The PDK used here is IHP SG13G2 with a modified .lib file: the timing, capacitance and power values were changed, while the .lef, .gds and wire RC files are unchanged. All results below are for the modified .lib, and differ from what the original PDK gives.

<file path="config.mk">
export PLATFORM = ihp-sg13g2
export DESIGN_NAME = ov7670_frame_capture
export DESIGN_NICKNAME = d
export VERILOG_FILES = /design/src/rtl/ov7670_frame_capture.sv
export SDC_FILE = /design/constraint.sdc
export NUM_CORES = 1
export LEC_CHECK = 0
export BUFFER_PORTS_ARGS = -buffer_cell sg13g2_buf_4
export CORE_UTILIZATION = 30
export CTS_BUF_LIST = sg13g2_buf_2
export DETAILED_ROUTE_END_ITERATION = 7
export LIB_FILES = /design/modified/sg13g2_stdcell_typ_1p20V_25C.lib
export SLEW_MARGIN = 10
export SYNTH_ARGS = -nofsm -noshare
export SYNTH_HDL_FRONTEND = slang
export SYNTH_SLANG_ARGS = --single-unit
</file>
<file path="constraint.sdc">
create_clock -name pclk -period 3.85 [get_ports pclk]
set_clock_uncertainty 0.15 [all_clocks]
set_input_delay 0.385 -clock pclk [delete_from_list [all_inputs] [get_ports pclk]]
set_output_delay 0.385 -clock pclk [all_outputs]
set_load 0.05 [all_outputs]
</file>
<file path="src/rtl/ov7670_frame_capture.sv">
// ov7670_frame_capture
//   Captures RGB565 frames from an OV7670 byte bus, packs each pixel to
//   RGB444 and writes it to a frame buffer at address line*H_PIX + pixel.
//   Capture is frame-aligned: a frame is only taken after a full vertical
//   blanking interval has been observed, so enabling mid-frame never yields
//   a partial picture.
//
// Parameters
//   H_PIX    active pixels per line
//   V_LINES  active lines per frame
//   ADDR_W   frame-buffer address width
//
// Ports
//   pclk         camera pixel clock (sole clock)
//   reset        synchronous reset, active low
//   href         line valid
//   vsync        frame sync, high during vertical blanking
//   ov7670_data  byte bus, two bytes per RGB565 pixel
//   cap_en       capture enable level
//   we           write strobe, one cycle per stored pixel
//   wAddr        write address
//   wData        RGB444 pixel {R,G,B}
//   frame_done   one-cycle pulse at the end of each captured frame
//   frame_err    geometry error of the last completed frame
//   busy         high while waiting for frame start or capturing
module ov7670_frame_capture #(
    parameter int H_PIX   = 320,
    parameter int V_LINES = 240,
    parameter int ADDR_W  = 17
) (
    input  logic              pclk,
    input  logic              reset,
    input  logic              href,
    input  logic              vsync,
    input  logic [7:0]        ov7670_data,
    input  logic              cap_en,
    output logic              we,
    output logic [ADDR_W-1:0] wAddr,
    output logic [11:0]       wData,
    output logic              frame_done,
    output logic              frame_err,
    output logic              busy
);

    // Counters saturate one past the legal maximum so an overlong line or
    // frame is still distinguishable from an exact one.
    localparam int PIX_W  = $clog2(H_PIX + 2);
    localparam int LINE_W = $clog2(V_LINES + 2);

    localparam logic [PIX_W-1:0]  PIX_MAX  = PIX_W'(H_PIX);
    localparam logic [PIX_W-1:0]  PIX_SAT  = PIX_W'(H_PIX + 1);
    localparam logic [LINE_W-1:0] LINE_MAX = LINE_W'(V_LINES);
    localparam logic [LINE_W-1:0] LINE_SAT = LINE_W'(V_LINES + 1);
    localparam logic [ADDR_W-1:0] LINE_STEP = ADDR_W'(H_PIX);

    typedef enum logic [1:0] {IDLE, SYNC, ACTIVE, DONE} state_t;

    state_t state_q, state_d;

    logic [PIX_W-1:0]  pix_cnt;
    logic [LINE_W-1:0] line_cnt;
    logic [ADDR_W-1:0] line_base;   // line_cnt*H_PIX, built by repeated add
    logic              phase;       // 1 = first byte of a pixel is pending
    logic [6:0]        b1;          // only the first-byte bits that survive packing
    logic              href_d;
    logic              err_acc;

    always_ff @(posedge pclk) begin
        if (!reset) state_q <= IDLE;
        else        state_q <= state_d;
    end

    always_comb begin
        state_d    = state_q;
        frame_done = 1'b0;
        busy       = 1'b0;
        case (state_q)
            IDLE: begin
                // Only arm during blanking so capture never starts mid-frame.
                if (cap_en && vsync) state_d = SYNC;
            end
            SYNC: begin
                busy = 1'b1;
                if (!vsync) state_d = ACTIVE;
            end
            ACTIVE: begin
                busy = 1'b1;
                if (vsync) state_d = DONE;
            end
            DONE: begin
                frame_done = 1'b1;
                state_d    = cap_en ? SYNC : IDLE;
            end
            default: state_d = IDLE;
        endcase
    end

    always_ff @(posedge pclk) begin
        if (!reset) begin
            we        <= 1'b0;
            wAddr     <= '0;
            wData     <= '0;
            frame_err <= 1'b0;
            pix_cnt   <= '0;
            line_cnt  <= '0;
            line_base <= '0;
            phase     <= 1'b0;
            b1        <= '0;
            href_d    <= 1'b0;
            err_acc   <= 1'b0;
        end else begin
            we     <= 1'b0;
            href_d <= href;
            if (state_q == SYNC && !vsync) begin
                pix_cnt   <= '0;
                line_cnt  <= '0;
                line_base <= '0;
                err_acc   <= 1'b0;
                phase     <= 1'b0;
            end else if (state_q == ACTIVE) begin
                if (href) begin
                    phase <= ~phase;
                    if (!phase) begin
                        b1 <= {ov7670_data[7:4], ov7670_data[2:0]};
                    end else begin
                        if (pix_cnt < PIX_MAX && line_cnt < LINE_MAX) begin
                            we    <= 1'b1;
                            wAddr <= line_base + ADDR_W'(pix_cnt);
                            wData <= {b1, ov7670_data[7], ov7670_data[4:1]};
                        end
                        if (pix_cnt != PIX_SAT) pix_cnt <= pix_cnt + 1'b1;
                    end
                end else begin
                    phase <= 1'b0;
                    if (href_d) begin
                        // End of line: wrong width or a dangling half pixel.
                        if (pix_cnt != PIX_MAX || phase) err_acc <= 1'b1;
                        pix_cnt <= '0;
                        if (line_cnt != LINE_SAT) line_cnt <= line_cnt + 1'b1;
                        if (line_cnt < LINE_MAX) line_base <= line_base + LINE_STEP;
                    end
                end
                // Latched on entry to DONE so it is valid alongside frame_done.
                if (vsync) frame_err <= err_acc | (line_cnt != LINE_MAX);
            end else begin
                phase <= 1'b0;
            end
        end
    end

endmodule

</file>
<file path="ihp-sg13g2_excerpts/config.mk">
# Some lines of ihp-sg13g2/config.mk
# The design's config.mk overrides what is set with ?=.
export DONT_USE_CELLS += \
sg13g2_lgcp_1 \
sg13g2_sighold \
sg13g2_slgcp_1 \
sg13g2_dfrbp_2
export MIN_ROUTING_LAYER    ?= Metal2
export MAX_ROUTING_LAYER    ?= Metal5
</file>
<file path="ihp-sg13g2_excerpts/tech.lef">
# Some lines of ihp-sg13g2/lef/sg13g2_tech.lef
LAYER Metal2
  TYPE ROUTING ;
  DIRECTION VERTICAL ;
  PITCH 0.48 ;
  WIDTH 0.20 ;
END Metal2
LAYER Metal3
  TYPE ROUTING ;
  DIRECTION HORIZONTAL ;
  PITCH 0.42 ;
  WIDTH 0.20 ;
END Metal3
LAYER Metal4
  TYPE ROUTING ;
  DIRECTION VERTICAL ;
  PITCH 0.48 ;
  WIDTH 0.20 ;
END Metal4
LAYER Metal5
  TYPE ROUTING ;
  DIRECTION HORIZONTAL ;
  PITCH 0.42 ;
  WIDTH 0.20 ;
END Metal5
# Some lines of ihp-sg13g2/lef/sg13g2_stdcell.lef
SITE CoreSite
  CLASS CORE ;
  SIZE 0.48 BY 3.78 ;
END CoreSite
</file>
<file path="ihp-sg13g2_excerpts/setRC.tcl">
# Some lines of ihp-sg13g2/setRC.tcl
# kohm/um and pF/um, for estimates until the routed wires are extracted.
set_layer_rc -layer Metal2 -resistance 2.53519E-03 -capacitance 1.69121E-04
set_layer_rc -layer Metal3 -resistance 1.54329E-03 -capacitance 1.82832E-04
set_layer_rc -layer Metal4 -resistance 6.31424E-04 -capacitance 1.66454E-04
set_layer_rc -layer Metal5 -resistance 6.84051E-04 -capacitance 8.57431E-05
set_wire_rc -signal -resistance 2.07259E-03 -capacitance 1.73072E-04
set_wire_rc -clock -resistance 2.48603E-03 -capacitance 1.44812E-04
</file>
<file path="ihp-sg13g2_excerpts/modified/cells.lib">
/* modified .lib: these are not the original PDK's values */
/* An excerpt, not the whole library; the values are the modified ones that the flow read. Cells:
   for some kinds of gate, the type with the most instances after synthesis of run 1. Some cells of
   the worst setup path after synthesis of run 1 are included. Some of that path's arcs have their
   delay table, with only the index points near the path's slews and loads. Where several tables fit
   an arc's edges, the slowest sets its delay; tables that set no delay on this path are left out.
   The other tables are samples, cut to their first index points. Everything else is left out. */
/* /design/modified/sg13g2_stdcell_typ_1p20V_25C.lib (modified) */
library (sg13g2_stdcell_typ_1p20V_25C) {
  delay_model : table_lookup;
  capacitive_load_unit (1,pf);
  leakage_power_unit : "1pW";
  time_unit : "1ns";
  voltage_unit : "1V";
  nom_voltage : 1.2;
  power_lut_template (POWER_7x7ds1) {
    variable_1 : input_transition_time;
    variable_2 : total_output_net_capacitance;
  }
  lu_table_template (TIMING_DELAY_7x7ds1) {
    variable_1 : input_net_transition;
    variable_2 : total_output_net_capacitance;
  }
  power_lut_template (passive_POWER_7x1ds1) {
    variable_1 : input_transition_time;
  }
  cell (sg13g2_a21oi_2) {
    area : 14.5152;
    cell_leakage_power : 206.051;
    pin (Y) {
      direction : "output";
      function : "!((A1*A2)+B1)";
      max_capacitance : 0.6;
      timing () {
        related_pin : "B1";
        timing_sense : negative_unate;
        timing_type : combinational;
        when : "(A1 * !A2)";
        cell_rise (TIMING_DELAY_7x7ds1) {
          index_1 ("0.0186, 0.0966, 0.174");
          index_2 ("0.001, 0.0468");
          values ( \
            "0.0538669, 0.237445", \
            "0.0885128, 0.284662", \
            "0.108766, 0.330089" \
          );
        }
      }
    }
    pin (A1) {
      direction : "input";
      capacitance : 0.00569678;
    }
    pin (A2) {
      direction : "input";
      capacitance : 0.00595867;
    }
    pin (B1) {
      direction : "input";
      capacitance : 0.00552731;
    }
  }
  cell (sg13g2_and2_1) {
    area : 9.072;
    cell_leakage_power : 166.508;
    pin (X) {
      direction : "output";
      function : "(A*B)";
      max_capacitance : 0.3;
    }
    pin (A) {
      direction : "input";
      capacitance : 0.00233916;
    }
    pin (B) {
      direction : "input";
      capacitance : 0.00233323;
    }
  }
  cell (sg13g2_and3_1) {
    area : 12.7008;
    pin (X) {
      direction : "output";
      function : "(A*B*C)";
      max_capacitance : 0.3;
      timing () {
        related_pin : "A";
        timing_sense : positive_unate;
        timing_type : combinational;
        cell_rise (TIMING_DELAY_7x7ds1) {
          index_1 ("0.0186, 0.0966");
          index_2 ("0.001, 0.0234");
          values ( \
            "0.119568, 0.220126", \
            "0.161861, 0.263098" \
          );
        }
      }
    }
    pin (A) {
      direction : "input";
      capacitance : 0.00233286;
    }
    pin (B) {
      direction : "input";
      capacitance : 0.00231326;
    }
    pin (C) {
      direction : "input";
      capacitance : 0.00232068;
    }
  }
  cell (sg13g2_buf_1) {
    area : 7.2576;
    cell_leakage_power : 86.0473;
    pin (X) {
      direction : "output";
      function : "A";
      max_capacitance : 0.3;
    }
    pin (A) {
      direction : "input";
      capacitance : 0.00199178;
    }
  }
  cell (sg13g2_buf_8) {
    area : 23.5872;
    pin (X) {
      direction : "output";
      function : "A";
      max_capacitance : 2.4;
      timing () {
        related_pin : "A";
        timing_sense : positive_unate;
        timing_type : combinational;
        cell_rise (TIMING_DELAY_7x7ds1) {
          index_1 ("0.0186, 0.0966, 0.174");
          index_2 ("0.001, 0.1872");
          values ( \
            "0.0541943, 0.12485", \
            "0.0908681, 0.162664", \
            "0.114728, 0.188428" \
          );
        }
      }
    }
    pin (A) {
      direction : "input";
      capacitance : 0.00753789;
    }
  }
  cell (sg13g2_dfrbpq_1) {
    area : 48.9888;
    cell_leakage_power : 556.462;
    pin (Q) {
      direction : "output";
      function : "IQ";
      max_capacitance : 0.3;
      timing () {
        related_pin : "CLK";
        timing_sense : non_unate;
        timing_type : rising_edge;
        cell_rise (TIMING_DELAY_7x7ds1) {
          index_1 ("0.0186, 0.0966, 0.174");
          index_2 ("0.001, 0.0234");
          values ( \
            "0.209458, 0.296885", \
            "0.259803, 0.348001", \
            "0.2942, 0.382235" \
          );
        }
      }
    }
    pin (CLK) {
      direction : "input";
      capacitance : 0.00285277;
      internal_power () {
        rise_power (passive_POWER_7x1ds1) {
          index_1 ("0.0186, 0.0966");
          values ( \
            "0.0118201, 0.0114067" \
          );
        }
      }
    }
    pin (D) {
      direction : "input";
      capacitance : 0.00146221;
    }
    pin (RESET_B) {
      direction : "input";
      capacitance : 0.00523926;
    }
    ff (IQ,IQN) {
      clear : "RESET_B'";
      clocked_on : "CLK";
      next_state : "D";
    }
  }
  cell (sg13g2_inv_1) {
    area : 5.4432;
    cell_leakage_power : 57.3329;
    pin (Y) {
      direction : "output";
      function : "!(A)";
      max_capacitance : 0.3;
      timing () {
        related_pin : "A";
        timing_sense : negative_unate;
        timing_type : combinational;
        cell_rise (TIMING_DELAY_7x7ds1) {
          index_1 ("0.0186, 0.0966");
          index_2 ("0.001, 0.0234");
          values ( \
            "0.0252946, 0.104423", \
            "0.0489951, 0.156676" \
          );
        }
      }
    }
    pin (A) {
      direction : "input";
      capacitance : 0.00272408;
    }
  }
  cell (sg13g2_mux2_1) {
    area : 18.144;
    cell_leakage_power : 320.241;
    pin (X) {
      direction : "output";
      function : "(!S*A0)+(S*A1)";
      max_capacitance : 0.3;
      timing () {
        related_pin : "A0";
        timing_sense : positive_unate;
        timing_type : combinational;
        cell_rise (TIMING_DELAY_7x7ds1) {
          index_1 ("0.0186, 0.0966, 0.174");
          index_2 ("0.001, 0.0234");
          values ( \
            "0.0855388, 0.162", \
            "0.12399, 0.200812", \
            "0.150155, 0.227944" \
          );
        }
      }
    }
    pin (A0) {
      direction : "input";
      capacitance : 0.00189077;
    }
    pin (A1) {
      direction : "input";
      capacitance : 0.00196153;
    }
    pin (S) {
      direction : "input";
      capacitance : 0.00343421;
    }
  }
  cell (sg13g2_nand2_1) {
    area : 7.2576;
    cell_leakage_power : 76.3709;
    pin (Y) {
      direction : "output";
      function : "!(A*B)";
      max_capacitance : 0.3;
      timing () {
        related_pin : "A";
        timing_sense : negative_unate;
        timing_type : combinational;
        cell_rise (TIMING_DELAY_7x7ds1) {
          index_1 ("0.0186, 0.0966");
          index_2 ("0.001, 0.0234, 0.039");
          values ( \
            "0.022718, 0.0868603, 0.130096", \
            "0.0437056, 0.129513, 0.174291" \
          );
        }
      }
      internal_power () {
        related_pin : "B";
        rise_power (POWER_7x7ds1) {
          index_1 ("0.0186, 0.0966");
          index_2 ("0.001, 0.0234");
          values ( \
            "0.00199488, 0.00214576", \
            "0.00183887, 0.00200654" \
          );
        }
      }
    }
    pin (A) {
      direction : "input";
      capacitance : 0.00259734;
    }
    pin (B) {
      direction : "input";
      capacitance : 0.00268031;
    }
  }
  cell (sg13g2_nor2_1) {
    area : 7.2576;
    cell_leakage_power : 77.1189;
    pin (Y) {
      direction : "output";
      function : "!(A+B)";
      max_capacitance : 0.3;
    }
    pin (A) {
      direction : "input";
      capacitance : 0.00307109;
    }
    pin (B) {
      direction : "input";
      capacitance : 0.00294825;
    }
  }
  cell (sg13g2_nor2b_2) {
    area : 12.7008;
    pin (Y) {
      direction : "output";
      function : "!(A+!B_N)";
      max_capacitance : 0.6;
      timing () {
        related_pin : "B_N";
        timing_sense : positive_unate;
        timing_type : combinational;
        cell_rise (TIMING_DELAY_7x7ds1) {
          index_1 ("0.0186, 0.0966");
          index_2 ("0.001, 0.0468, 0.078");
          values ( \
            "0.0777717, 0.211842, 0.300742", \
            "0.115418, 0.249606, 0.338788" \
          );
        }
      }
    }
    pin (A) {
      direction : "input";
      capacitance : 0.00572837;
    }
    pin (B_N) {
      direction : "input";
      capacitance : 0.00270727;
    }
  }
  cell (sg13g2_o21ai_1) {
    area : 9.072;
    cell_leakage_power : 172.23;
    pin (Y) {
      direction : "output";
      function : "!((A1+A2)*B1)";
      max_capacitance : 0.3;
      timing () {
        related_pin : "A2";
        timing_sense : negative_unate;
        timing_type : combinational;
        cell_fall (TIMING_DELAY_7x7ds1) {
          index_1 ("0.0186, 0.0966, 0.174");
          index_2 ("0.001, 0.0234");
          values ( \
            "0.0365698, 0.124316", \
            "0.058186, 0.156929", \
            "0.0700023, 0.183816" \
          );
        }
      }
    }
    pin (A1) {
      direction : "input";
      capacitance : 0.00276467;
    }
    pin (A2) {
      direction : "input";
      capacitance : 0.00273929;
    }
    pin (B1) {
      direction : "input";
      capacitance : 0.0026319;
    }
  }
  cell (sg13g2_or2_1) {
    area : 9.072;
    cell_leakage_power : 153.959;
    pin (X) {
      direction : "output";
      function : "(A+B)";
      max_capacitance : 0.3;
      timing () {
        related_pin : "A";
        timing_sense : positive_unate;
        timing_type : combinational;
        cell_rise (TIMING_DELAY_7x7ds1) {
          index_1 ("0.0186, 0.0966");
          index_2 ("0.001, 0.0234, 0.039");
          values ( \
            "0.064258, 0.139469, 0.188982", \
            "0.106625, 0.182432, 0.232006" \
          );
        }
      }
    }
    pin (A) {
      direction : "input";
      capacitance : 0.00214781;
    }
    pin (B) {
      direction : "input";
      capacitance : 0.00199849;
    }
  }
  cell (sg13g2_tiehi) {
    area : 7.2576;
    cell_leakage_power : 85.3572;
    pin (L_HI) {
      direction : "output";
      function : "1";
    }
  }
  cell (sg13g2_xnor2_1) {
    area : 14.5152;
    cell_leakage_power : 266.831;
    pin (Y) {
      direction : "output";
      function : "!(A^B)";
      max_capacitance : 0.3;
      timing () {
        related_pin : "A";
        timing_sense : non_unate;
        timing_type : combinational;
        cell_rise (TIMING_DELAY_7x7ds1) {
          index_1 ("0.0186, 0.0966, 0.174");
          index_2 ("0.001, 0.0234");
          values ( \
            "0.0652753, 0.223698", \
            "0.0983254, 0.2623", \
            "0.118857, 0.29564" \
          );
        }
      }
      internal_power () {
        related_pin : "B";
        rise_power (POWER_7x7ds1) {
          index_1 ("0.0186, 0.0966");
          index_2 ("0.001, 0.0234, 0.039");
          values ( \
            "0.0124888, 0.0124369, 0.0121536", \
            "0.0119594, 0.0122069, 0.0121468" \
          );
        }
      }
    }
    pin (A) {
      direction : "input";
      capacitance : 0.00505961;
    }
    pin (B) {
      direction : "input";
      capacitance : 0.00457948;
    }
  }
}
</file>
The following results are with the modified .lib, not the original.
---- Word-level counts from Yosys, hierarchy flattened ----
Cells that the tools add are included.
word-level totals
  input bits .............................. 13
  register bits after elaboration ......... 77
  output and inout port bits .............. 33
operators by class
  bitwise operators ....................... 6
  eq/ne operators ......................... 12
  $lt $le $gt $ge ......................... 2
  add/sub/neg operators ................... 4
  muxes and demuxes ....................... 12
  reduce and logical (&&, ||, !) cells .... 19
operator list
  operator                                               number
  two-way mux 9 bit                                      4
  AND reduction 4 bit                                    5
  inequality test 9 bit, second input constant           2
  adder 17 x 9 -> 17 bit                                 1
  adder 17 x 9 -> 17 bit, second input constant          1
  inequality test 8 bit, second input constant           2
  adder 9 x 1 -> 9 bit, second input constant            1
  < comparator 9 bit, second input constant              1
  adder 8 x 1 -> 8 bit, second input constant            1
  < comparator 8 bit, second input constant              1
  case mux 2 bit (4 select lines)                        1
  two-way mux 2 bit                                      3
  inequality test 2 bit, second input constant           3
  AND reduction 3 bit                                    2
  inverter 1 bit                                         5
  AND reduction 5 bit                                    1
  OR reduction 5 bit                                     1
  == test 2 bit, second input constant                   2
  two-way mux 1 bit                                      4
  inequality test 2 x 1 -> 1 bit, second input constant  2
  OR reduction 2 bit                                     2
  OR reduction 4 bit                                     1
  logical AND 1 bit                                      3
  == test 2 x 1 -> 1 bit, second input constant          1
  other kinds (5)                                        5

---- Depth between registers and ports, before layout ----
Gate-level depths: netlist of run 1.
  word-level depth ........................ 4
  depth in mapped cells ................... 7
  depth with buffers taken out ............ 5

---- Worst setup path after synthesis of run 1 ----
Ideal clock, no wire load.
  kind .................................... register to register
  start point ............................. register state_q[1]
  end point ............................... register wAddr[14]
  setup slack ............................. 2410 ps
  data required time ...................... 3529 ps
  stages on the path, launching flop included .. 8
  library setup time ...................... 171 ps
  arrival time ............................ 1119 ps
  cells stage by stage .................... dfrbpq_1 > nor2b_2 > and3_2 > and3_1 > buf_8 > buf_16 > o21ai_1 > a21oi_2
on the way
  word-level cells in the longest chain between the ends .. 4
  elaborated cells between the ends (all ways) .. 5
ends and longest elaborated chain
  item                                      line  RTL
  start, declared                           58    state_t state_q, state_d;
  start signal, assigned                    70    else state_q <= state_d;
  == test 2 x 1 -> 1 bit                    114   if (state_q == SYNC && !vsync) begin
  logical AND 1 bit                         114
  inverter 1 bit (no source line)           -
  AND reduction 5 bit (no source line) (*)  -
  end signal, assigned                      128   wAddr <= line_base + ADDR_W'(pix_cnt);
  end, declared                             38    output logic [ADDR_W-1:0] wAddr,
Mark *: on every way between the ends. The rest lies on a longest branch, timed or not.
A chain may end at the register's enable or synchronous reset.

---- Final worst setup path of run 1 ----
  start point ............................. register state_q[1]
  end point ............................... register wAddr[16]
Same word-level chain as after synthesis.

---- The excerpt's cells in the synthesized netlist of run 1 ----
instances and area
  cell              number  total area (µm²)
  dfrbpq_1          71      3478.2
  nand2_1           47      341.1
  nor2_1            36      261.3
  xnor2_1           23      333.8
  a21oi_2           22      319.3
  o21ai_1           17      154.2
  and2_1            9       81.6
  buf_1             9       65.3
  inv_1             9       49.0
  or2_1             5       45.4
  and3_1            3       38.1
  buf_8             2       47.2
  mux2_1            1       18.1
  nor2b_2           1       12.7
  tiehi             1       7.3
  other types (21)  111     1290.0
  total             367     6542.7

---- Cell delays on the worst setup path before layout of run 1 ----
Ideal clock, no wire load.
launch
  kind .................................... register to register
  clock arrival at the launching flip-flop .. 0.0000 ns
arc by arc
  cell      arc       edge in and out  input transition (ns)  output load (pF)  cell delay (ns)  arrival at the output (ns)
  dfrbpq_1  CLK -> Q  rise -> rise     0.0000                 0.0127            0.2432           0.2432
  nor2b_2   B_N -> Y  rise -> rise     0.0834                 0.0147            0.1491           0.3923
  and3_2    C -> X    rise -> rise     0.0866                 0.0134            0.2330           0.6253
  and3_1    A -> X    rise -> rise     0.0717                 0.0077            0.1784           0.8037
  buf_8     A -> X    rise -> rise     0.0674                 0.0622            0.1006           0.9043
  buf_16    A -> X    rise -> rise     0.0444                 0.0511            0.0760           0.9803
  o21ai_1   A2 -> Y   rise -> fall     0.0269                 0.0054            0.0563           1.0366
  a21oi_2   B1 -> Y   fall -> rise     0.0784                 0.0014            0.0823           1.1190
at the end point
  arrival time ............................ 1.1190 ns
  data required time ...................... 3.5287 ns
  setup slack ............................. 2.4098 ns

The following results are with the modified .lib, not the original.
==> summary.md, run 1 <==
| Metric | Value |
|---|---|
| Hold Crit Class | `input pin to flop` |
| Reg power frac | `between 70% and 80%` |
| Internal | `~1.2 mW` |
| R2R Setup Slk | `about 1.9 ns` |
| Comb power frac | `3.0%` |
| Worst-path cell chain | `nor2b_2, and3_2, and3_1, buf_1, buf_1, o21ai_1, a21oi_2` |
| Crit path kind | `flop to flop` |
| Crit-path most repeated cell | `buf_1` |
| Drt first pass iters | `4` |
| Clock-pin transition on the worst setup and hold timing paths | `0.07 ns` |
| FF+latch count, synth | `71` |
| Total CTS buffers | `17` |
| Worst-skew pair later-pin latency | `about 0.3 ns` |
| Synth Instances | `367` |
| Syn avg cell area | `17.8 um^2` |
| Hold Crit Endpoint | `wData[3]` |
| Most used DFF post-synth | `dfrbpq_1` |
| Cell family with most CP delay | `simple AND/OR/NAND/NOR gates` |
| Max Fclk | `between 500 and 600 MHz` |
| Chip height | `183 um` |
| Critical path capture point type | `flop` |
| Ratio of cells with drive above 1 in the final layout | `20.2%` |
| Worst path arrival time | `1.93 ns` |
| Worst EP required | `roughly 3.8 ns` |
| IR Drop Worst-Case VDD | `1.97 mV` |
| Reg2Reg Depth | `7` |
| Seq/Total Area, Yosys | `roughly 53%` |
| # Post-CTS Setup Buffers | `0` |
| Die ar. | `roughly 33000 um^2` |
| Post-DP HPWL | `approximately 8400 um` |
| Port bufs | `45` |
| Ant diodes | `0` |
| Post-route ant nets | `0` |
| Top-Level Pins | `46` |
| Vias | `2675` |
| Max-fanout violation count | `1` |
| Gr ovfl total | `0` |
| Filler instances | `~1400` |
| Cell Area, Synth | `6540 um^2` |
| # hold bufs at CTS | `0` |
| Final core occ | `a little over a third` |
| Leakage | `1230 nW` |
| Hold Path Depth | `3` |
| Initial Utilization | `about 31%` |
| Critical Path Fanout Max | `8` |
| Hold_sp | `ov7670_data[4]` |
| Largest net degree at the start of global routing | `17` |
| Switching Share | `between 10 and 15%` |
| Reg2reg end | `wAddr[16]` |
| # resized after CTS | `0` |
| Cell Rows | `38` |
| Failing checks | `fanout limit` |
| Slew Viols, Final | `0` |
| Placed cell count | `a little under 500` |
| Worst slew pin tran | `between 0.6 and 0.7 ns` |
| Final Setup Violations | `0` |
| Clk network pwr share | `between 20 and 25%` |
| CORE AREA | `~21000 um^2` |
| Filler-free cell count of the finished design | `510` |
| Power per cell area | `between 150 and 200 nW/um^2` |
| Placer Congestion | `0.467` |
| Fin. Hold Viols | `0` |
| Max stage delay on crit path | `about 0.30 ns` |
| Clock sink count | `just over 70` |
| CTS root buffer | `buf_2` |
| Wire length per cell | `slightly above 20 um` |
| DRC Markers | `0` |
| H-tree Lvls | `4` |
| Die W | `between 150 and 200 um` |
| First-pass GRT wire length | `17500 um` |
| Multi-input gate area | `2700 um^2` |
| Synthesis warning total | `1` |
| RSZ-0062 raised after global routing | `false` |
| P_sw | `195 uW` |
| CP Buf/Inv Count | `2` |
| Vias in the first global route | `roughly 2900` |
| Unique masters post-synth | `36` |
| CTS max path bufs | `2` |
| Reg area | `3480 um^2` |
| Crit path time final | `1.94 ns` |
| Area Growth Syn to Fin | `18.5%` |
| Max_slew headroom | `approximately 75%` |
| Min Hold Slack | `between 0.1 and 0.15 ns` |
| Tap cells | `0` |
| Initial DRC count | `~150` |
| CP max-delay cell | `dfrbpq_1` |
| CP startpoint kind | `flop` |
| Critical R2R Launch | `state_q[1]` |
| Total Nets Final | `just over 500` |
| Global Route Usage Sum | `under 10%` |
| Outcome | `finished with violations` |
| Final total power | `1.42 mW` |
| Post-Route WL | `about 11000 um` |
| Initial antenna violation count | `0` |
| Fin Setup TNS | `0 ns` |
| Vias per inst | `5.25` |
| CTS tree | `built` |
| Tcrit/Tclk final | `slightly above 50%` |
| Max-cap violation count | `0` |
| Most frequent cells in the layout | `dfrbpq_1, tiehi, nand2_1` |
==> cells in the mapped netlist, types with 3 or more instances <==
library cell / n / area share, %
a21oi_1: 17 / 2.4
nand2b_1: 11 / 1.5
buf_2: 3 / 0.42
or2_1: 5 / 0.69
nor3_1: 15 / 2.1
xnor2_1: 23 / 5.1
buf_1: 9 / 1.0
xor2_1: 12 / 2.7
nand2_2: 15 / 2.5
and3_1: 3 / 0.58
a21oi_2: 22 / 4.9
and2_1: 9 / 1.2
nand4_1: 8 / 1.3
dfrbpq_1: 71 / 53
inv_1: 9 / 0.75
nand3_1: 11 / 1.5
o21ai_1: 17 / 2.4
nor2_1: 36 / 4.0
nand2_1: 47 / 5.2
buf_16: 3 / 2.1
==> metrics by stage <==
stage / cell area, um^2 / setup WS [ns]
2_1_floorplan: 7050 / 2.41
3_3_place_gp: 7550 / 1.96
3_5_place_dp: 7550 / 1.94
4_1_cts: 7750 / 1.90
5_1_grt: 7750 / 1.71
6_report: 7750 / 1.91
==> worst max-delay path by stage <==
stage           endpoint  cells past startpoint  slack, ns        from
2_1_floorplan  wAddr[14]                      7       2.41  state_q[1]
3_3_place_gp    wData[8]                      7       1.96  state_q[1]
3_5_place_dp   wAddr[14]                      7       1.94  state_q[1]
4_1_cts        wAddr[14]                      7       1.90  state_q[1]
5_1_grt         wData[9]                      7       1.71  state_q[1]
6_report       wAddr[16]                      7       1.91  state_q[1]
==> worst register-to-register path, stage by stage (launching register included) <==
cell	delay, ns
dfrbpq_1	0.30
nor2b_2	0.20
and3_2	0.28
and3_1	0.25
buf_1	0.20
buf_1	0.22
o21ai_1	0.10
a21oi_2	0.08
==> area by class of cell <==
type | instances | area share [%]
Timing Repair Buffer | 66 | 10.4
Clock buffer | 17 | 1.99
Clock inverter | 9 | 0.632
Multi-Input combinational cell | 267 | 34.9
Sequential cell | 71 | 44.9
Inverter | 9 | 0.632
Tie cell | 71 | 6.64
==> sequential cells by signal, indices dropped and copies added (netlist names) <==
signal     flops
wAddr         17
wData         12
line_base     11
pix_cnt        9
line_cnt       8
b1             7
state_q        2
err_acc        1
frame_err      1
href_d         1
phase          1
we             1
==> power by group through the flow <==
| stage | clock network (mW) | logic (mW) | registers, mW |
|---|---|---|---|
| after floorplan | 0 | 0.0228 | 1.08 |
| after global routing | 0.361 | 0.0475 | 1.06 |
| after detailed placement | 0 | 0.0418 | 1.08 |
| after global placement | 0 | 0.0416 | 1.08 |
| final | 0.318 | 0.0425 | 1.06 |
| after CTS | 0.331 | 0.0420 | 1.06 |
==> cell families (layout without fill, tap and decap cells) <==
kind of cell	after synthesis	after routing	synth area share, %
compound gates	60	60	10.4
xor+xnor	35	35	7.76
buf+inv	28	101	5.41
flops	71	71	53.2
mux	1	1	0.277
other cells	1	71	0.111
simple gates	171	171	22.9
==> layer usage <==
metal / global-route usage [%] / wire, um
Metal2: 11.1 / 5690
Metal3: 7.49 / 4770
Metal4: 0 / 108
Metal5: 0 / 0
(Power assumes the default switching activity.)
==> inputs of run 2 (changes only) <==
--- a/config.mk
+++ b/config.mk
@@ -5,6 +5,7 @@
 export SDC_FILE = /design/constraint.sdc
 export NUM_CORES = 1
 export LEC_CHECK = 0
+export ABC_AREA = 1
 export BUFFER_PORTS_ARGS = -buffer_cell sg13g2_buf_4
 export CORE_UTILIZATION = 30
 export CTS_BUF_LIST = sg13g2_buf_2
==> constraint.sdc (replaced) <==
create_clock -name pclk -period 1.8 [get_ports pclk]
set_clock_uncertainty 0.15 [all_clocks]
set_input_delay 0.18 -clock pclk [delete_from_list [all_inputs] [get_ports pclk]]
set_output_delay 0.18 -clock pclk [all_outputs]
set_load 0.05 [all_outputs]
The following results are with the modified .lib, not the original.
==> run 2 against run 1 <==
Against the previous run:
- the run still ends with fanout limit unresolved
- final area increased by 3.0%
- core utilization increased by 3.0 points
- synthesized cell count increased by 12%
==> summary.md, run 2 <==
| Metric | Value |
|---|---|
| Outcome | `finished with violations (unchanged)` |
| Failing checks | `fanout limit (unchanged)` |
| Clk network pwr share | `22.0% (was 22.3%)` |
| Initial Utilization | `31.2% (was 30.9%)` |
| Port bufs | `45 (unchanged)` |
| Worst slew pin tran | `0.282 ns (was 0.625 ns)` |
| Gr ovfl total | `0 (unchanged)` |
| Reg2reg end | `b1[1] (was wAddr[16])` |
| Max reg flops | `17 (unchanged)` |
| Top-Level Pins | `46 (unchanged)` |
| Critical path capture point type | `flop (unchanged)` |
| Switching Share | `13.8% (was 13.7%)` |
| Cell Rows | `37 (was 38)` |
| Slew Viols, Final | `0 (unchanged)` |
| Synthesis warning total | `1 (unchanged)` |
| Most used DFF post-synth | `dfrbpq_1 (unchanged)` |
| R2R Setup Slk | `0.16 ns (was 1.91 ns)` |
| Post-Route WL | `11400 um (was 10600 um)` |
| Fin. Hold Viols | `0 (unchanged)` |
| Cell Area, Synth | `6280 um^2 (was 6540 um^2)` |
| H-tree Lvls | `4 (unchanged)` |
| Post-route ant nets | `0 (unchanged)` |
| Unique masters post-synth | `27 (was 36)` |
| Crit path time final | `1.64 ns (was 1.94 ns)` |
| Internal | `2.66 mW (was 1.23 mW)` |
| CP startpoint kind | `flop (unchanged)` |
| Wire length per cell | `19.6 um (was 20.7 um)` |
| Initial antenna violation count | `0 (unchanged)` |
| Placer Congestion | `0.445 (was 0.467)` |
| Synth area leaders | `dfrbpq_1, o21ai_1, inv_1 (was dfrbpq_1, nand2_1, xnor2_1)` |
| Die W | `180 um (was 183 um)` |
| Placed cell count | `536 (was 484)` |
| FF+latch count, synth | `71 (unchanged)` |
| Final Setup Violations | `0 (unchanged)` |
| Worst EP required | `1.81 ns (was 3.84 ns)` |
| Critical R2R Launch | `state_q[0] (was state_q[1])` |
| Tcrit/Tclk final | `91.2% (was 50.4%)` |
| First-pass GRT wire length | `18900 um (was 17500 um)` |
| Slack of the critical path | `0.158 ns (was 1.91 ns)` |
| P_sw | `427 uW (was 195 uW)` |
| RSZ-0062 raised after global routing | `false (unchanged)` |
| Worst path arrival time | `1.65 ns (was 1.93 ns)` |
| Critical Path Fanout Max | `8 (unchanged)` |
| Leakage | `1110 nW (was 1230 nW)` |
| Total Nets Final | `587 (was 516)` |
| Total CTS buffers | `17 (unchanged)` |
| Max-cap violation count | `0 (unchanged)` |
| Synth Instances | `412 (was 367)` |
| Chip height | `180 um (was 183 um)` |
| CORE AREA | `20100 um^2 (was 21200 um^2)` |
| Synth area leader | `dfrbpq_1 (unchanged)` |
| Top-count cell post-synth | `dfrbpq_1 (unchanged)` |
| Crit path kind | `flop to flop (unchanged)` |
| Multi-input gate area | `2260 um^2 (was 2700 um^2)` |
| Ant diodes | `0 (unchanged)` |
| Comb power frac | `4.3% (was 3.0%)` |
| Filler-free cell count of the finished design | `581 (was 510)` |
| Drt first pass iters | `4 (unchanged)` |
| Place WS | `0.113 ns (was 1.94 ns)` |
| Post-synth top area share | `55.4% (was 53.2%)` |
| Vias | `2991 (was 2675)` |
| CTS root buffer | `buf_2 (unchanged)` |
| Fin Setup TNS | `0 ns (unchanged)` |
| Top reg by flops | `wAddr (unchanged)` |
| Reg area | `3480 um^2 (unchanged)` |
| CTS max path bufs | `2 (unchanged)` |
| Clock sink count | `71 (unchanged)` |
| Vias in the first global route | `3140 (was 2897)` |
| Commonest non-fill, non-tap cell in the layout | `inv_1` |
| Power per cell area | `387 nW/um^2 (was 184 nW/um^2)` |
| DRC Markers | `0 (unchanged)` |
| Ratio of cells with drive above 1 in the final layout | `13.4% (was 20.2%)` |
| Global Route Usage Sum | `5.15% (was 4.56%)` |
| Synth cell count leaders | `dfrbpq_1, inv_1, o21ai_1 (was dfrbpq_1, nand2_1, nor2_1)` |
| Max-fanout violation count | `1 (unchanged)` |
| Seq/Total Area, Yosys | `55.4% (was 53.2%)` |
| Most frequent cells in the layout | `inv_1, dfrbpq_1, tiehi (was dfrbpq_1, tiehi, nand2_1)` |
| Area Growth Syn to Fin | `27.2% (was 18.5%)` |
| Top flop regs | `wAddr: 17 flops, wData: 12 flops, line_base: 11 flops (unchanged)` |
| Initial DRC count | `121 (was 145)` |
| Syn avg cell area | `15.2 um^2 (was 17.8 um^2)` |
| Tap cells | `0 (unchanged)` |
| Filler instances | `1288 (was 1370)` |
| Max Fclk | `609 MHz (was 515 MHz)` |
| Hold Crit Class | `flop to flop (was input pin to flop)` |
| Max_slew headroom | `88.8% (was 75.1%)` |
| Reg power frac | `73.8% (was 74.7%)` |
| Vias per inst | `5.15 (was 5.25)` |
| CTS tree | `built (unchanged)` |
| IR Drop Worst-Case VDD | `3.80 mV (was 1.97 mV)` |
| Worst-skew pair later-pin latency | `0.32 ns (was 0.30 ns)` |
| Clock-pin transition on the worst setup and hold timing paths | `0.06 ns (was 0.07 ns)` |
| Post-DP HPWL | `8900 um (was 8410 um)` |
| Largest net degree at the start of global routing | `17 (unchanged)` |
| Worst Setup SP | `state_q[0] (was state_q[1])` |
| Die ar. | `32300 um^2 (was 33400 um^2)` |
| Reg2Reg Depth | `6 (was 7)` |
| Crit path capture | `b1[1] (was wAddr[16])` |
| Final core occ | `39.6% (was 36.6%)` |
## run 2: cell count changes after synthesis, sizes merged, moves of 6 or more
cell / before / now
o21ai: 17 / 54
inv: 9 / 73
nor2b: 3 / 9
and2: 9 / 0
xor2: 12 / 3
nand2: 62 / 53
xnor2: 23 / 11
## run 2: repair_timing
| action | 4_1_cts | 5_1_grt |
|---|---|---|
| setup buffers | 0 | 5 |
| hold buffers | 14 | 0 |
| setup endpoints to repair | 0 | 11 |
| endpoints found under the hold margin | 19 | 0 |
| resized for setup | 0 | 2 |
## run 2: routing by layer
metal	global-route usage, %	part of all wire (%)	wire length [um]	vias to the layer above
Metal1	-	-	-	1629
Metal2	12.8	55	6300	1314
Metal3	7.99	43	4870	48
Metal4	0.294	2.1	236	0
Metal5	0	0	0	-
## run 2: worst min path at each step
| stage | start | to | slack [ns] | cells after the start |
|---|---|---|---|---|
| 6_report | pix_cnt[5] | pix_cnt[5] | 0.24 | 2 |
| 5_1_grt | href | href_d | 0.24 | 4 |
| 4_1_cts | pix_cnt[5] | pix_cnt[5] | 0.24 | 2 |
| 3_5_place_dp | pix_cnt[5] | pix_cnt[5] | 0.22 | 2 |
| 3_3_place_gp | href | href_d | 0.22 | 3 |
| 2_1_floorplan | href | href_d | 0.13 | 2 |
## run 2: cells by family after synthesis
family          Yosys count  synth area share (%)
simple gates            144                  19.0
compound gates           95                  13.8
buf+inv                  87                  8.47
flops                    71                  55.4
xor+xnor                 14                  3.24
other cells               1                 0.116
## run 2: critical path, stage by stage (launching register included)
cell and delay, ns:
dfrbpq_1 0.27, nand2b_2 0.17, nand3b_1 0.20, buf_1 0.18, o21ai_1 0.09, dlygate4sd3_1 0.37
a21oi_1 0.04
## run 2: power groups by stage
stage               sequential (mW)  clock [mW]  combinational [mW]
global route                   2.27       0.764               0.145
detailed placement             2.32           0               0.100
global placement               2.32           0              0.0996
finish                         2.28       0.679               0.132
floorplan                      2.32           0              0.0580
CTS                            2.28       0.698               0.129
## run 2: cell type report
cell class              count  share of cell area, %
inverters                  73                   5.11
tie cells                  71                   6.45
repair buffers             87                   14.0
clock inverters             9                  0.613
flip-flops and latches     71                   43.6
multi-input cells         253                   28.3
clock buffers              17                   1.93
## run 2: per-stage QoR
| step | area (um^2) | power [mW] | hold WS [ns] |
|---|---|---|---|
| detailed placement | 7500 | 2.42 | 0.219 |
| CTS | 7930 | 3.11 | 0.244 |
| global placement | 7500 | 2.42 | 0.219 |
| global route | 7990 | 3.18 | 0.243 |
| finish | 7990 | 3.09 | 0.242 |
| floorplan | 6790 | 2.38 | 0.127 |
==> inputs of run 3 (changes only) <==
--- a/config.mk
+++ b/config.mk
@@ -8,8 +8,9 @@
 export ABC_AREA = 1
 export BUFFER_PORTS_ARGS = -buffer_cell sg13g2_buf_4
 export CORE_UTILIZATION = 30
-export CTS_BUF_LIST = sg13g2_buf_2
+export CTS_BUF_LIST = sg13g2_buf_8 sg13g2_buf_16
 export DETAILED_ROUTE_END_ITERATION = 7
+export GPL_ROUTABILITY_DRIVEN = 1
 export LIB_FILES = /design/modified/sg13g2_stdcell_typ_1p20V_25C.lib
 export SLEW_MARGIN = 10
 export SYNTH_ARGS = -nofsm -noshare
The following results are with the modified .lib, not the original.
==> run 3 against run 2 <==
Against the previous run:
- the flow still finishes with violations (fanout limit)
- count of clock-buffer cells in the layout unchanged
- cell count decreased by 0.52%
- via count decreased by 1.9%
- global-route usage about the same
- maximum frequency increased by 0.95%
- sequential cell count unchanged
- core utilization increased by 2.7 points
- largest cell class unchanged
- largest power group is now clock
==> summary.md, run 3 (synthesis results as in run 2) <==
| Metric | Value |
|---|---|
| Post-DP HPWL | `8900 um (unchanged)` |
| Vias per inst | `5.08 (was 5.15)` |
| Crit path time final | `1.63 ns (was 1.64 ns)` |
| Post-route ant nets | `0 (unchanged)` |
| Failing checks | `fanout limit (unchanged)` |
| Crit path kind | `flop to flop (unchanged)` |
| Gr ovfl total | `0 (unchanged)` |
| Slew Viols, Final | `0 (unchanged)` |
| Worst-path cell chain | `nand2b_2, nor3_2, nand2_2, nand2_1, inv_2, nor2_2, nand2_1, nor2_1, xnor2_1, nor2_1 (was nand2b_2, nand3b_1, buf_1, o21ai_1, dlygate4sd3_1, a21oi_1)` |
| Die ar. | `32300 um^2 (unchanged)` |
| Max-fanout violation count | `1 (unchanged)` |
| Ratio of cells with drive above 1 in the final layout | `13.3% (was 13.4%)` |
| Top-Level Pins | `46 (unchanged)` |
| Power per cell area | `598 nW/um^2 (was 387 nW/um^2)` |
| Leakage | `1080 nW (was 1110 nW)` |
| Vias | `2935 (was 2991)` |
| Clock sink count | `71 (unchanged)` |
| Wire length per cell | `19.7 um (was 19.6 um)` |
| Ant diodes | `0 (unchanged)` |
| DRC Markers | `0 (unchanged)` |
| Tcrit/Tclk final | `90.4% (was 91.2%)` |
| CTS max path bufs | `2 (unchanged)` |
| Max stage delay on crit path | `0.24 ns (was 0.37 ns)` |
| Largest net degree at the start of global routing | `17 (unchanged)` |
| Max Fclk | `615 MHz (was 609 MHz)` |
| Vias in the first global route | `3104 (was 3140)` |
| Max reg flops | `17 (unchanged)` |
| Initial antenna violation count | `0 (unchanged)` |
| Worst EP required | `1.75 ns (was 1.81 ns)` |
| Area Growth Syn to Fin | `35.8% (was 27.2%)` |
| Fin. Hold Viols | `0 (unchanged)` |
| Worst path arrival time | `1.58 ns (was 1.65 ns)` |
| Worst-skew pair later-pin latency | `0.27 ns (was 0.32 ns)` |
| Worst Setup SP | `state_q[0] (unchanged)` |
| Drt first pass iters | `4 (unchanged)` |
| Outcome | `finished with violations (unchanged)` |
| Place WS | `0.113 ns (unchanged)` |
| Top flop regs | `wAddr: 17 flops, wData: 12 flops, line_base: 11 flops (unchanged)` |
| Final total power | `5.10 mW (was 3.09 mW)` |
| Total CTS buffers | `17 (unchanged)` |
| Worst slew pin tran | `0.285 ns (was 0.282 ns)` |
| CTS tree | `built (unchanged)` |
| CORE AREA | `20100 um^2 (unchanged)` |
| Critical path capture point type | `flop (unchanged)` |
| Max_slew headroom | `88.6% (was 88.8%)` |
| First-pass GRT wire length | `18800 um (was 18900 um)` |
| Most frequent cells in the layout | `inv_1, dfrbpq_1, tiehi (unchanged)` |
| CTS root buffer | `buf_8 (was buf_2)` |
| Final Setup Violations | `0 (unchanged)` |
| Cell Rows | `37 (unchanged)` |
| Critical Path Fanout Max | `7 (was 8)` |
| Global Route Usage Sum | `5.20% (was 5.15%)` |
| Critical R2R Launch | `state_q[0] (unchanged)` |
| Top reg by flops | `wAddr (unchanged)` |
| Total Nets Final | `584 (was 587)` |
| Post-Route WL | `11400 um (about the same)` |
| Hold_sp | `vsync (was pix_cnt[5])` |
| Initial DRC count | `115 (was 121)` |
| Chip height | `180 um (unchanged)` |
| H-tree Lvls | `4 (unchanged)` |
| Placer Congestion | `0.445 (unchanged)` |
| IR Drop Worst-Case VDD | `11.3 mV (was 3.80 mV)` |
| Tap cells | `0 (unchanged)` |
| Fin Setup TNS | `0 ns (unchanged)` |
| Design area | `8530 um^2 (was 7990 um^2)` |
| Port bufs | `45 (unchanged)` |
| Commonest non-fill, non-tap cell in the layout | `inv_1 (unchanged)` |
| Hold Crit Class | `input pin to flop (was flop to flop)` |
| Placed inst area | `7500 um^2 (unchanged)` |
| Max-cap violation count | `0 (unchanged)` |
| CP max-delay cell | `dfrbpq_1 (was dlygate4sd3_1)` |
| RSZ-0062 raised after global routing | `false (unchanged)` |
| Min Hold Slack | `0.0599 ns (was 0.242 ns)` |
| CP startpoint kind | `flop (unchanged)` |
| Slack of the critical path | `0.173 ns (was 0.158 ns)` |
| Initial Utilization | `31.2% (unchanged)` |
| Die W | `180 um (unchanged)` |
| Filler instances | `1242 (was 1288)` |
| Clock-pin transition on the worst setup and hold timing paths | `0.03 ns (was 0.06 ns)` |
run 3: cell count changes in the layout (fill, tap and decap cells not counted):
cell	previous run	this run
dlygate4sd3_1	14	12
buf_4	46	47
buf_2	22	4
buf_16	0	16
run 3: what timing repair did:
item	in CTS	in global routing
hold buffers	12	0
setup endpoints to repair	0	11
gates resized for setup	0	2
endpoints found under the hold margin	17	0
setup buffers	0	4
run 3: critical path, delay by kind of cell, from the launching register on:
family	cells	cell delay, ns
XOR/XNOR	1	0.13
AND/OR/NAND/NOR	8	0.84
flip-flops	1	0.24
buffers and inverters	1	0.09
run 3: cell type report:
type	count	area, um^2	share of cell area (%)
clock buffers	17	749	8.79
clock inverters	9	49.0	0.574
inverters	73	408	4.79
multi-input cells	253	2260	26.5
flip-flops and latches	71	3480	40.8
tie cells	71	515	6.04
repair buffers	84	1070	12.5
run 3: final timing paths:
path                  to  slack, ns  depth (start not counted)
min reg2reg  line_cnt[3]       0.23                          2
min           state_q[1]       0.06                          4
max reg2reg  line_cnt[4]       0.17                         10
max          line_cnt[4]       0.17                         10
run 3: stage by stage:
stage	utilization, %	cells
final	42.4	578
after CTS	42.2	574
after detailed placement	37.2	536
after floorplan	-	482
after global routing	42.4	578
after global placement	37.2	536
run 3: metal layers:
metal / vias up / track usage (%) / wire, um
Metal3: 42 / 7.96 / 4830
Metal2: 1258 / 13.1 / 6270
Metal4: 0 / 0.294 / 295
Metal5: - / 0 / 0
Metal1: 1635 / - / -
run 3: report_power, final:
group | internal, mW | switching, mW | total, mW
clock | 2.15 | 0.521 | 2.67
combinational | 0.0661 | 0.0616 | 0.128
sequential | 2.30 | 0.00246 | 2.30
total | 4.52 | 0.586 | 5.10
